File: src/rtl/arith_pkg.sv
// Shared arithmetic datapath types and defaults.
package arith_pkg;

  typedef enum logic [1:0] {
    IDLE = 2'd0,
    RUN  = 2'd1,
    DONE = 2'd2
  } serial_state_t;

  localparam int unsigned SERIAL_WIDTH_DEFAULT = 8;

endpackage

File: src/rtl/full_adder.sv
// One-bit combinational full adder cell.
module full_adder (
  input  logic a,
  input  logic b,
  input  logic cin,
  output logic sum,
  output logic cout
);

  logic w_half;

  // Sum and carry of a single bit position.
  assign w_half = a ^ b;
  assign sum    = w_half ^ cin;
  assign cout   = (a & b) | (cin & w_half);

endmodule

File: src/rtl/serial_adder.sv
// Bit-serial adder: one bit per clock, LSB first, valid/ready on both sides.
module serial_adder
  import arith_pkg::*;
#(
  parameter int unsigned WIDTH = SERIAL_WIDTH_DEFAULT
) (
  input  logic             clk,
  input  logic             rst_n,
  input  logic             in_valid,
  output logic             in_ready,
  input  logic [WIDTH-1:0] a,
  input  logic [WIDTH-1:0] b,
  input  logic             cin,
  output logic             out_valid,
  input  logic             out_ready,
  output logic [WIDTH-1:0] sum,
  output logic             cout,
  output logic             ovf
);

  localparam int unsigned        CNT_W    = $clog2(WIDTH);
  localparam logic [CNT_W-1:0]   CNT_LAST = CNT_W'(WIDTH - 1);

  serial_state_t    r_state;
  serial_state_t    w_next_state;
  logic [WIDTH-1:0] r_a;
  logic [WIDTH-1:0] r_b;
  logic [WIDTH-1:0] r_sum;
  logic             r_carry;
  logic             r_msb_cin;
  logic [CNT_W-1:0] r_cnt;
  logic             w_in_hs;
  logic             w_last;
  logic             w_sum_bit;
  logic             w_carry_out;

  // Single adder cell reused for every bit position.
  full_adder u_fa (
    .a    (r_a[0]),
    .b    (r_b[0]),
    .cin  (r_carry),
    .sum  (w_sum_bit),
    .cout (w_carry_out)
  );

  // Ready is a pure state decode, forced low while reset is held.
  assign in_ready = (r_state == IDLE) && rst_n;
  assign w_in_hs  = in_valid && in_ready;
  assign w_last   = (r_cnt == CNT_LAST);

  // State register.
  always_ff @(posedge clk or negedge rst_n) begin
    if (!rst_n) begin
      r_state <= IDLE;
    end else begin
      r_state <= w_next_state;
    end
  end

  // Next-state decode.
  always_comb begin
    w_next_state = r_state;
    case (r_state)
      IDLE:    if (w_in_hs)   w_next_state = RUN;
      RUN:     if (w_last)    w_next_state = DONE;
      DONE:    if (out_ready) w_next_state = IDLE;
      default: w_next_state = IDLE;
    endcase
  end

  // Operand load, per-bit shift and carry/counter update.
  always_ff @(posedge clk or negedge rst_n) begin
    if (!rst_n) begin
      r_a       <= '0;
      r_b       <= '0;
      r_sum     <= '0;
      r_carry   <= 1'b0;
      r_msb_cin <= 1'b0;
      r_cnt     <= '0;
    end else if (w_in_hs) begin
      r_a     <= a;
      r_b     <= b;
      r_carry <= cin;
      r_cnt   <= '0;
    end else if (r_state == RUN) begin
      r_a     <= {1'b0, r_a[WIDTH-1:1]};
      r_b     <= {1'b0, r_b[WIDTH-1:1]};
      r_sum   <= {w_sum_bit, r_sum[WIDTH-1:1]};
      r_carry <= w_carry_out;
      r_cnt   <= r_cnt + CNT_W'(1);
      // Carry into the MSB is needed later for overflow detection.
      if (w_last) begin
        r_msb_cin <= r_carry;
      end
    end
  end

  // Result outputs come straight from registers held stable in DONE.
  assign out_valid = (r_state == DONE);
  assign sum       = r_sum;
  assign cout      = r_carry;
  assign ovf       = r_msb_cin ^ r_carry;

endmodule

File: config.mk
export PLATFORM = ihp-sg13g2
export DESIGN_NAME = serial_adder
export DESIGN_NICKNAME = d
export VERILOG_FILES = /design/src/rtl/arith_pkg.sv /design/src/rtl/full_adder.sv /design/src/rtl/serial_adder.sv
export SDC_FILE = /design/constraint.sdc
export NUM_CORES = 1
export LEC_CHECK = 0
export ABC_AREA = 1
export BUFFER_PORTS_ARGS = -buffer_cell sg13g2_buf_1
export CAP_MARGIN = 20
export CORE_MARGIN = 20
export CORE_UTILIZATION = 49
export DETAILED_ROUTE_END_ITERATION = 10
export HOLD_SLACK_MARGIN = 0.15
export PLACE_DENSITY = 0.89
export SLEW_MARGIN = 10
export SYNTH_ARGS = -nofsm -noshare
export SYNTH_HDL_FRONTEND = slang
export SYNTH_SLANG_ARGS = --single-unit
File: constraint.sdc
create_clock -name clk -period 0.83 [get_ports clk]
set_input_delay 0 -clock clk [delete_from_list [all_inputs] [get_ports clk]]
set_output_delay 0 -clock clk [all_outputs]
set_load 0.02 [all_outputs]
==> results of run 1 <==
## flip-flops by register name, indices dropped and copies added (netlist names)
name,flops
cout,1
r_a,8
r_b,8
r_cnt,3
r_msb_cin,1
r_state,2
sum,8
## worst reg2reg max path, delay by kind of cell (launching register included)
kind	cells	stage delay, ns
AND/OR/NAND/NOR	3	0.23
buffers and inverters	2	0.20
flip-flops	1	0.19
AO/OA/AOI/OAI	2	0.13
## worst max path at each step
stage	from	end	slack, ns	cells after the start
3_5_place_dp	r_state[0]$_DFFE_PN0P_	r_b[4]$_DFFE_PN0P_	-0.04	7
5_1_grt	r_state[1]$_DFFE_PN0P_	r_b[1]$_DFFE_PN0P_	-0.09	7
4_1_cts	r_state[1]$_DFFE_PN0P_	r_a[5]$_DFFE_PN0P_	-0.008	6
3_3_place_gp	r_state[0]$_DFFE_PN0P_	r_b[6]$_DFFE_PN0P_	0.0008	7
2_1_floorplan	r_state[0]$_DFFE_PN0P_	r_b[2]$_DFFE_PN0P_	0.004	9
6_report	r_state[1]$_DFFE_PN0P_	r_b[1]$_DFFE_PN0P_	-0.05	7
## cells by family after synthesis
logic type	count (synthesis)	share of synthesized area
flip-flops	31	0.571
XOR/XNOR	1	0.00545
buffers and inverters	19	0.0804
AO/OA/AOI/OAI	36	0.125
AND/OR/NAND/NOR	67	0.205
multiplexers	2	0.0136
## power by group through the flow
| stage | sequential (mW) | combinational [mW] | clock [mW] |
|---|---|---|---|
| finish | 3.32 | 2.09 | 0.736 |
| global route | 3.38 | 2.30 | 0.821 |
| CTS | 3.30 | 1.93 | 0.748 |
| detailed placement | 3.32 | 1.82 | 0 |
| global placement | 3.29 | 1.76 | 0 |
| floorplan | 3.37 | 1.28 | 0 |
## timing repair
item | in CTS | in global routing
pin swaps | 0 | 3
setup buffers | 2 | 1
hold endpoints to repair | 22 | 0
setup endpoints to repair | 19 | 22
resized for setup | 11 | 14
hold buffers | 20 | 0
## layer usage
layer | global-route usage | vias up | part of all wire
Metal3 | 0.0983 | 39 | 0.46
Metal2 | 0.140 | 601 | 0.50
Metal5 | 0 | - | 0
Metal1 | - | 695 | -
Metal4 | 0.00379 | 0 | 0.048
## cells in the final DEF, fill, tap and decap left out, drive strengths merged
cell,instances
nand2,34
a22oi,3
nand3,3
inv,12
a21oi,15
dfrbpq,31
xor2,1
nor3,3
dlygate4sd3,20
nor2b,4
mux2,2
nor2,22
buf,70
nand2b,1
o21ai,18
## area by class of cell
cell class,count,area (um2)
clock buffer,9,131
clock inverter,1,5.44
fill,220,1420
inverter,11,63.5
multi-input combinational,106,980
sequential,31,1520
timing repair buffer,81,871
## through the flow
| step | TNS [ns] | cell area [um2] | power (mW) | instances |
|---|---|---|---|---|
| detailed placement | -0.316 | 2980 | 5.14 | 206 |
| floorplan | 0 | 2660 | 4.65 | 156 |
| global placement | 0 | 2980 | 5.05 | 206 |
| finish | -0.315 | 3570 | 6.14 | 239 |
| CTS | -0.0143 | 3490 | 5.98 | 238 |
| global route | -1.25 | 3570 | 6.49 | 239 |
==> results.py, run 1 <==
metrics = {
    "status": {
        "status": "finished with violations",
        "violations": "setup timing",
    },
    "logic_synthesis": {
        "yosysMostFrequentCell": "dfrbpq_1",
        "netlist_area_um2": 2660,
        "synthCells": 156,
        "syn-num-nets": 177,
        "avgSynthCellArea_um2": 17.1,
        "yosysTopAreaCell": "dfrbpq_1",
        "yosys-top-cells-area": "dfrbpq_1, nand2_1, o21ai_1",
        "synth_warnings": 1,
        "synthTopCellsByCount": "dfrbpq_1, nand2_1, nor2_1, o21ai_1, a21oi_1",
        "yosysSeqAreaShare": 0.571,
        "synth_top_area_share": 0.571,
        "synth_flop_cell": "dfrbpq_1",
        "ys_ff_latch": 31,
        "synth_cell_types": 21,
    },
    "floorplan": {
        "start_util": 0.533,
        "rows": 18,
        "dieWidth_um": 114,
        "die_area_um2": 12900,
        "die_h_um": 114,
        "tapCellCount": 0,
        "ios": 33,
        "fp.coreArea_um2": 5000,
    },
    "placed_design": {
        "dp_hpwl_um": 3710,
        "numPortBuffers": 32,
        "dp_slack_ns": -0.0374,
        "gp_congestion": 0.545,
    },
    "setup_path": {
        "cp_top_family": "simple AND/OR/NAND/NOR gates",
        "required_ns": 0.92,
        "crit_arrival_ns": 0.96,
        "crit_buf_inv": 2,
        "crit_path_max_fanout": 7,
        "setup.worst_path.class": "reg -> reg",
        "r2r_cells": 7,
        "slowest_stage": "dfrbpq_2",
        "slowest_delay_ns": 0.19,
        "worstPathCellList": "nor2_2, nand2_2, nor2b_2, buf_2, buf_8, a21oi_2, o21ai_1",
        "setup.worst_path.end_class": "flip-flop",
        "r2r-end": "r_b[1]$_DFFE_PN0P_",
        "critPathLaunchType": "flip-flop",
        "rr_startpoint": "r_state[1]$_DFFE_PN0P_",
        "r2r_slack_ns": -0.05,
    },
    "pwr": {
        "switchingPower_mw": 1.77,
        "clockPowerShare": 0.120,
        "powerDensity_nw_per_um2": 1720,
        "ir_worst_vdd_mv": 12.8,
        "pwr-share-comb": 0.340,
        "p_leak_nw": 118,
        "swShare": 0.287,
        "seqPwrFrac": 0.540,
        "power.internal_mw": 4.38,
    },
    "timing": {
        "rsz0062_at_grt": "true",
        "slew_headroom": 0.927,
        "maxSlewViolCount": 0,
        "fin_ws_ns": -0.0470,
        "finalHoldViolCount": 0,
        "timing.hold.ws_ns": 0.195,
        "finalSetupViolations": 15,
        "worst_pin_slew_ns": 0.184,
        "drv_fanout": 0,
        "period_needed_ns": 0.877,
        "fin_crit_sh": 1.06,
        "fmax_mhz": 1140,
        "fin_skew_ns": 0.00319,
    },
    "layout": {
        "drive_above_1_share": 0.201,
        "syn2layout_area_growth_pct": 34.2,
        "n_antenna_cell": 0,
        "fin_nets": 261,
        "final_util": 0.715,
    },
    "cts": {
        "cts_max_level": 3,
        "cts_tree": "done",
        "root_buffer": "buf_4",
        "clk_latency_ns": 0.22,
        "clk_path_buf_depth": 2,
        "clkTransAtPathRegs_ns": 0.04,
        "numCtsBuffers": 9,
        "cts.sinks": 31,
    },
    "detailed_routing": {
        "drc": 0,
        "drt-vias-per-instance": 5.59,
        "vias": 1335,
        "wl_um": 5340,
        "wire_per_inst_um": 22.3,
        "ant_nets": 0,
        "wl_metal4_um": 254,
        "drtIter0Drc": 108,
        "wirelength_metal2_um": 2640,
        "dr.pass1.iters": 4,
        "dr_wl_metal3_um": 2440,
    },
    "min_path": {
        "hold_end": "r_a[2]$_DFFE_PN0P_",
        "worstHoldStart": "rst_n",
        "min_path_cells": 6,
        "hp-class": "in -> reg",
    },
    "grt": {
        "antenna_found_initial": 0,
        "grt_pass1_vias": 1334,
        "grt_overflow": 0,
        "grt.total_usage": 0.0591,
        "grt_max_degree": 9,
        "grt_pass1_wl_um": 8060,
    },
    "flow_run": {
        "cap_violations": 0,
    },
}
Power figures use the tool's default switching activity.
==> run 2, diff against run 1 <==
Settings changed: CORE_ASPECT_RATIO set to 0.9, CORE_UTILIZATION 49 to 54, PLACE_DENSITY 0.89 to 0.93.
Clock period 0.83 ns to 1 ns, I/O delays scaled along.
==> run 2 against run 1 <==
Against the previous run:
- the run now ends clean
- power is 21% lower
- die area down 6.0%
- critical path depth stayed put
- clock skew is 0.0029 ns higher
- sequential cell count did not move
- count of clock-buffer cells in the layout is the same
==> results.py, run 2 (same netlist as run 1, synthesis figures left out) <==
metrics = {
    "detailed_routing": {
        "wl_um": 5280,
        "ant_nets": 0,
        "drc": 0,
        "drt-vias-per-instance": 5.73,
        "dr_wl_metal3_um": 2290,
        "drtIter0Drc": 82,
        "dr.pass1.iters": 4,
        "vias": 1347,
        "wirelength_metal2_um": 2720,
        "wire_per_inst_um": 22.5,
        "highest_layer": "Metal4",
        "wl_metal4_um": 267,
    },
    "grt": {
        "grt_overflow": 0,
        "grt_pass1_wl_um": 8320,
        "grt_max_degree": 9,
        "antenna_found_initial": 0,
        "grt.total_usage": 0.0649,
        "grt_pass1_vias": 1310,
    },
    "timing": {
        "worst_pin_slew_ns": 0.227,
        "fin_skew_ns": 0.00604,
        "finalSetupViolations": 0,
        "fmax_mhz": 1070,
        "drv_fanout": 0,
        "period_needed_ns": 0.932,
        "slew_headroom": 0.909,
        "fin_crit_sh": 0.932,
        "fin_ws_ns": 0.0678,
        "maxSlewViolCount": 0,
        "finalHoldViolCount": 0,
    },
    "layout": {
        "final_area_um2": 3420,
        "final_cell_mix": "buf_1, dfrbpq_1, nand2_1, nor2_1, dlygate4sd3_1",
        "final_util": 0.769,
        "instances_no_fill": 235,
        "final_common_cell": "buf_1",
        "fin_nets": 257,
        "n_antenna_cell": 0,
        "drive_above_1_share": 0.128,
        "fillers": 173,
        "syn2layout_area_growth_pct": 28.4,
    },
    "status": {
        "status": "finished clean",
    },
    "pwr": {
        "seqPwrFrac": 0.565,
        "swShare": 0.289,
        "p_leak_nw": 92.3,
        "ir_worst_vdd_mv": 15.1,
        "power.internal_mw": 3.46,
        "powerDensity_nw_per_um2": 1420,
        "clockPowerShare": 0.126,
        "switchingPower_mw": 1.40,
        "pwr-share-comb": 0.309,
    },
    "setup_path": {
        "cp_top_family": "simple AND/OR/NAND/NOR gates",
        "crit_path_max_fanout": 4,
        "critPathLaunchType": "flip-flop",
        "crit_buf_inv": 2,
        "setup.worst_path.end_class": "flip-flop",
        "slowest_delay_ns": 0.20,
        "worstPathCellList": "nor2_2, nand3_1, buf_1, buf_1, nand3_1, nand2_1, nand2_1",
        "required_ns": 1.10,
        "crit_arrival_ns": 1.03,
        "setup.worst_path.class": "reg -> reg",
        "slowest_stage": "dfrbpq_1",
    },
    "flow_run": {
        "cap_violations": 0,
    },
    "placed_design": {
        "dp.cells": 196,
        "dp_slack_ns": 0.0185,
        "dp_hpwl_um": 3710,
        "numPortBuffers": 32,
        "placed_area_um2": 2870,
        "gp_congestion": 0.524,
    },
    "cts": {
        "clk_path_buf_depth": 2,
        "cts_tree": "done",
        "numCtsBuffers": 9,
        "cts_max_level": 3,
        "cts.sinks": 31,
        "root_buffer": "buf_4",
        "clkTransAtPathRegs_ns": 0.04,
        "clk_latency_ns": 0.22,
    },
    "floorplan": {
        "dieWidth_um": 114,
        "fp.coreArea_um2": 4440,
        "die_area_um2": 12200,
        "tapCellCount": 0,
        "rows": 16,
        "start_util": 0.599,
        "die_h_um": 107,
        "ios": 33,
    },
    "min_path": {
        "hp-class": "reg -> reg",
    },
}
## run 2: worst min-delay path: stages, from the launching register on
cell and delay, ns:
dfrbpq_1 0.18, nand2_1 0.04, o21ai_1 0.04
## run 2: what timing repair did
action / 4_1_cts / 5_1_grt
setup buffers: 0 / 10
hold buffers: 20 / 0
endpoints found under the hold margin: 20 / 0
resized for setup: 0 / 4
setup endpoints to repair: 0 / 16
## run 2: area by class of cell
type	count	area [um2]	share of cell area
flip-flops and latches	31	1520	0.445
multi-input cells	106	929	0.272
repair buffers	77	769	0.225
clock buffers	9	131	0.0382
inverters	11	63.5	0.0186
clock inverters	1	5.44	0.00159
## run 2: per-layer routing
layer | vias up | track usage
Metal2 | 600 | 0.169
Metal3 | 61 | 0.0976
Metal5 | - | 0
Metal1 | 686 | -
Metal4 | 0 | 0.00242
## run 2: power groups by stage
stage	Combinational, mW	Sequential (mW)	Clock, mW
2_1_floorplan	1.07	2.80	0
3_3_place_gp	1.29	2.73	0
3_5_place_dp	1.37	2.76	0
4_1_cts	1.42	2.74	0.621
5_1_grt	1.68	2.79	0.674
6_report	1.50	2.75	0.610
## run 2: final timing paths
path                       slack, ns  cells past startpoint                    end                    from
setup / recovery                0.07                      7       cout$_DFFE_PN0P_  r_state[0]$_DFFE_PN0P_
hold / removal                  0.30                      2     r_b[4]$_DFFE_PN0P_      r_b[4]$_DFFE_PN0P_
setup reg to reg                0.07                      7       cout$_DFFE_PN0P_  r_state[0]$_DFFE_PN0P_
hold reg to reg                 0.30                      2     r_b[4]$_DFFE_PN0P_      r_b[4]$_DFFE_PN0P_
max in group asynchronous       0.12                      3  r_msb_cin$_DFFE_PN0P_                   rst_n
min in group asynchronous       0.36                      1       cout$_DFFE_PN0P_                   rst_n
## run 2: metrics by stage
stage	total power [mW]	setup TNS [ns]	hold slack (ns)
2_1_floorplan	3.86	0	0.0970
3_3_place_gp	4.02	0	0.173
3_5_place_dp	4.13	0	0.182
4_1_cts	4.78	0	0.298
5_1_grt	5.15	-0.0393	0.312
6_report	4.86	0	0.297
==> run 3, diff against run 2 <==
==> constraint.sdc (replaced) <==
create_clock -name clk -period 1 [get_ports clk]
set_input_delay 0 -clock clk [delete_from_list [all_inputs] [get_ports clk]]
set_output_delay 0 -clock clk [all_outputs]
set_load 0.1 [all_outputs]
==> run 3 against run 2 <==
Against the previous run:
- sequential share of layout area decreased by 1.0 points
- worst hold slack got worse by 0.095 ns
- non-clock buffer count up 1
- die area unchanged
- global-route usage is essentially flat
- cell count up 3.0%
- first-iteration DRC count is 48% lower
- power up 18%
- clock skew is 0.00057 ns higher
- core utilization increased by 2.0 points
- routed wire length rose by 2.3%
- worst setup slack gained 0.0059 ns
==> results.py, run 3 (same netlist as run 1, synthesis figures left out) <==
metrics = {
    "floorplan": {
        "fp.coreArea_um2": 4440,
        "die_h_um": 107,
        "tapCellCount": 0,
        "rows": 16,
        "start_util": 0.599,
        "ios": 33,
        "dieWidth_um": 114,
        "die_area_um2": 12200,
    },
    "timing": {
        "maxSlewViolCount": 0,
        "rsz0062_at_grt": "false",
        "worst_pin_slew_ns": 0.428,
        "drv_fanout": 0,
        "slew_headroom": 0.829,
        "finalSetupViolations": 0,
        "fin_crit_sh": 0.926,
        "fin_skew_ns": 0.00661,
        "fmax_mhz": 1080,
        "finalSetupTns_ns": 0,
        "period_needed_ns": 0.926,
        "finalHoldViolCount": 0,
    },
    "setup_path": {
        "crit_path_max_fanout": 8,
        "cp_top_family": "simple AND/OR/NAND/NOR gates",
        "r2r_cells": 7,
        "critPathLaunchType": "flip-flop",
        "worstPathCellList": "nor2_2, nand2_2, nor2b_2, nor2b_2, buf_8, nand2_1, o21ai_1",
        "slowest_delay_ns": 0.20,
        "path_common_cell": "nor2b_2",
        "required_ns": 1.10,
        "setup.worst_path.end_class": "flip-flop",
        "setup.worst_path.class": "reg -> reg",
        "cp_num_cells": 7,
        "slowest_stage": "dfrbpq_2",
        "crit_buf_inv": 1,
        "crit_arrival_ns": 1.03,
    },
    "cts": {
        "clk_path_buf_depth": 2,
        "cts.sinks": 31,
        "root_buffer": "buf_4",
        "clkTransAtPathRegs_ns": 0.04,
        "cts_tree": "done",
        "cts_max_level": 3,
        "clk_latency_ns": 0.22,
        "numCtsBuffers": 9,
    },
    "detailed_routing": {
        "drtIter0Drc": 43,
        "wirelength_metal2_um": 2870,
        "dr_wl_metal3_um": 2320,
        "drc": 0,
        "ant_nets": 0,
        "wl_metal4_um": 207,
        "wl_um": 5400,
        "vias": 1354,
        "dr.pass1.iters": 4,
        "wire_per_inst_um": 22.3,
        "drt-vias-per-instance": 5.60,
    },
    "placed_design": {
        "numPortBuffers": 32,
        "gp_congestion": 0.532,
        "dp.cells": 198,
        "dp_hpwl_um": 3850,
    },
    "layout": {
        "instances_no_fill": 242,
        "drive_above_1_share": 0.153,
        "final_cell_mix": "buf_1, dfrbpq_1, nand2_1, nor2_1, dlygate4sd3_1",
        "fillers": 184,
        "multi_input_area_um2": 933,
        "fin_nets": 258,
        "final_common_cell": "buf_1",
        "n_antenna_cell": 0,
        "seq_area_um2": 1520,
        "syn2layout_area_growth_pct": 31.7,
    },
    "grt": {
        "grt_max_degree": 9,
        "grt.total_usage": 0.0646,
        "antenna_found_initial": 0,
        "grt_pass1_wl_um": 8400,
        "grt_overflow": 0,
        "grt_pass1_vias": 1323,
    },
    "pwr": {
        "ir_worst_vdd_mv": 19.8,
        "p_leak_nw": 85.5,
        "powerDensity_nw_per_um2": 1640,
    },
    "flow_run": {
        "cap_violations": 0,
    },
    "min_path": {
        "hp-class": "in -> async",
    },
    "status": {
        "status": "finished clean",
    },
}
-- run 3: changes by cell type in the layout (fill, tap and decap cells not counted) --
| cell | previous run | this run |
|---|---|---|
| dlygate4sd2_1 | 0 | 1 |
| nor2_2 | 1 | 2 |
| nor2_1 | 21 | 20 |
| buf_4 | 9 | 11 |
| dfrbpq_1 | 31 | 29 |
| dlygate4sd3_1 | 20 | 19 |
| dfrbpq_2 | 0 | 2 |
| buf_8 | 1 | 2 |
| buf_2 | 7 | 8 |
| buf_1 | 49 | 52 |
-- run 3: path summary, 6_finish.rpt --
check,to,from,slack [ns]
max in group asynchronous,sum[3]$_DFFE_PN0P_,rst_n,0.36
min reg2reg,r_b[2]$_DFFE_PN0P_,r_b[2]$_DFFE_PN0P_,0.29
max,r_b[6]$_DFFE_PN0P_,r_state[0]$_DFFE_PN0P_,0.07
max reg2reg,r_b[6]$_DFFE_PN0P_,r_state[0]$_DFFE_PN0P_,0.07
min,r_b[3]$_DFFE_PN0P_,rst_n,0.20
min in group clk,r_cnt[0]$_DFFE_PN0P_,rst_n,0.24
-- run 3: metal layers --
| layer | part of all wire | vias to the layer above | global-route usage |
|---|---|---|---|
| Metal1 | - | 696 | - |
| Metal2 | 0.53 | 616 | 0.180 |
| Metal3 | 0.43 | 40 | 0.0903 |
| Metal4 | 0.038 | 2 | 0 |
| Metal5 | 0.0013 | - | 0 |
-- run 3: cell type report --
type | instances | area share
Inverter | 11 | 0.0181
Sequential cell | 31 | 0.434
Multi-Input combinational cell | 106 | 0.266
Timing Repair Buffer | 78 | 0.230
Clock inverter | 1 | 0.00155
Clock buffer | 15 | 0.0497
-- run 3: power breakdown --
group / switching [mW] / internal, mW
logic: 1.58 / 0.697
clock network: 0.312 / 0.399
registers: 0.230 / 2.52
total: 2.13 / 3.61
-- run 3: per-stage QoR --
step | hold WS [ns] | utilization | total power [mW] | setup WS (ns) | cell area (um2)
2_1_floorplan | 0.0970 | - | 4.52 | -0.0419 | 2670
3_5_place_dp | 0.186 | 0.657 | 4.86 | 0.0377 | 2920
6_report | 0.201 | 0.789 | 5.74 | 0.0737 | 3510
4_1_cts | 0.166 | 0.771 | 5.63 | 0.0198 | 3430
3_3_place_gp | 0.169 | 0.657 | 4.75 | 0.108 | 2920
5_1_grt | 0.205 | 0.789 | 6.02 | 0.000154 | 3510
-- run 3: what timing repair did --
action / in CTS / in global routing
setup buffers: 0 / 9
gates resized for setup: 0 / 8
hold buffers: 20 / 0
setup endpoints to repair: 0 / 18
hold endpoints to repair: 21 / 0
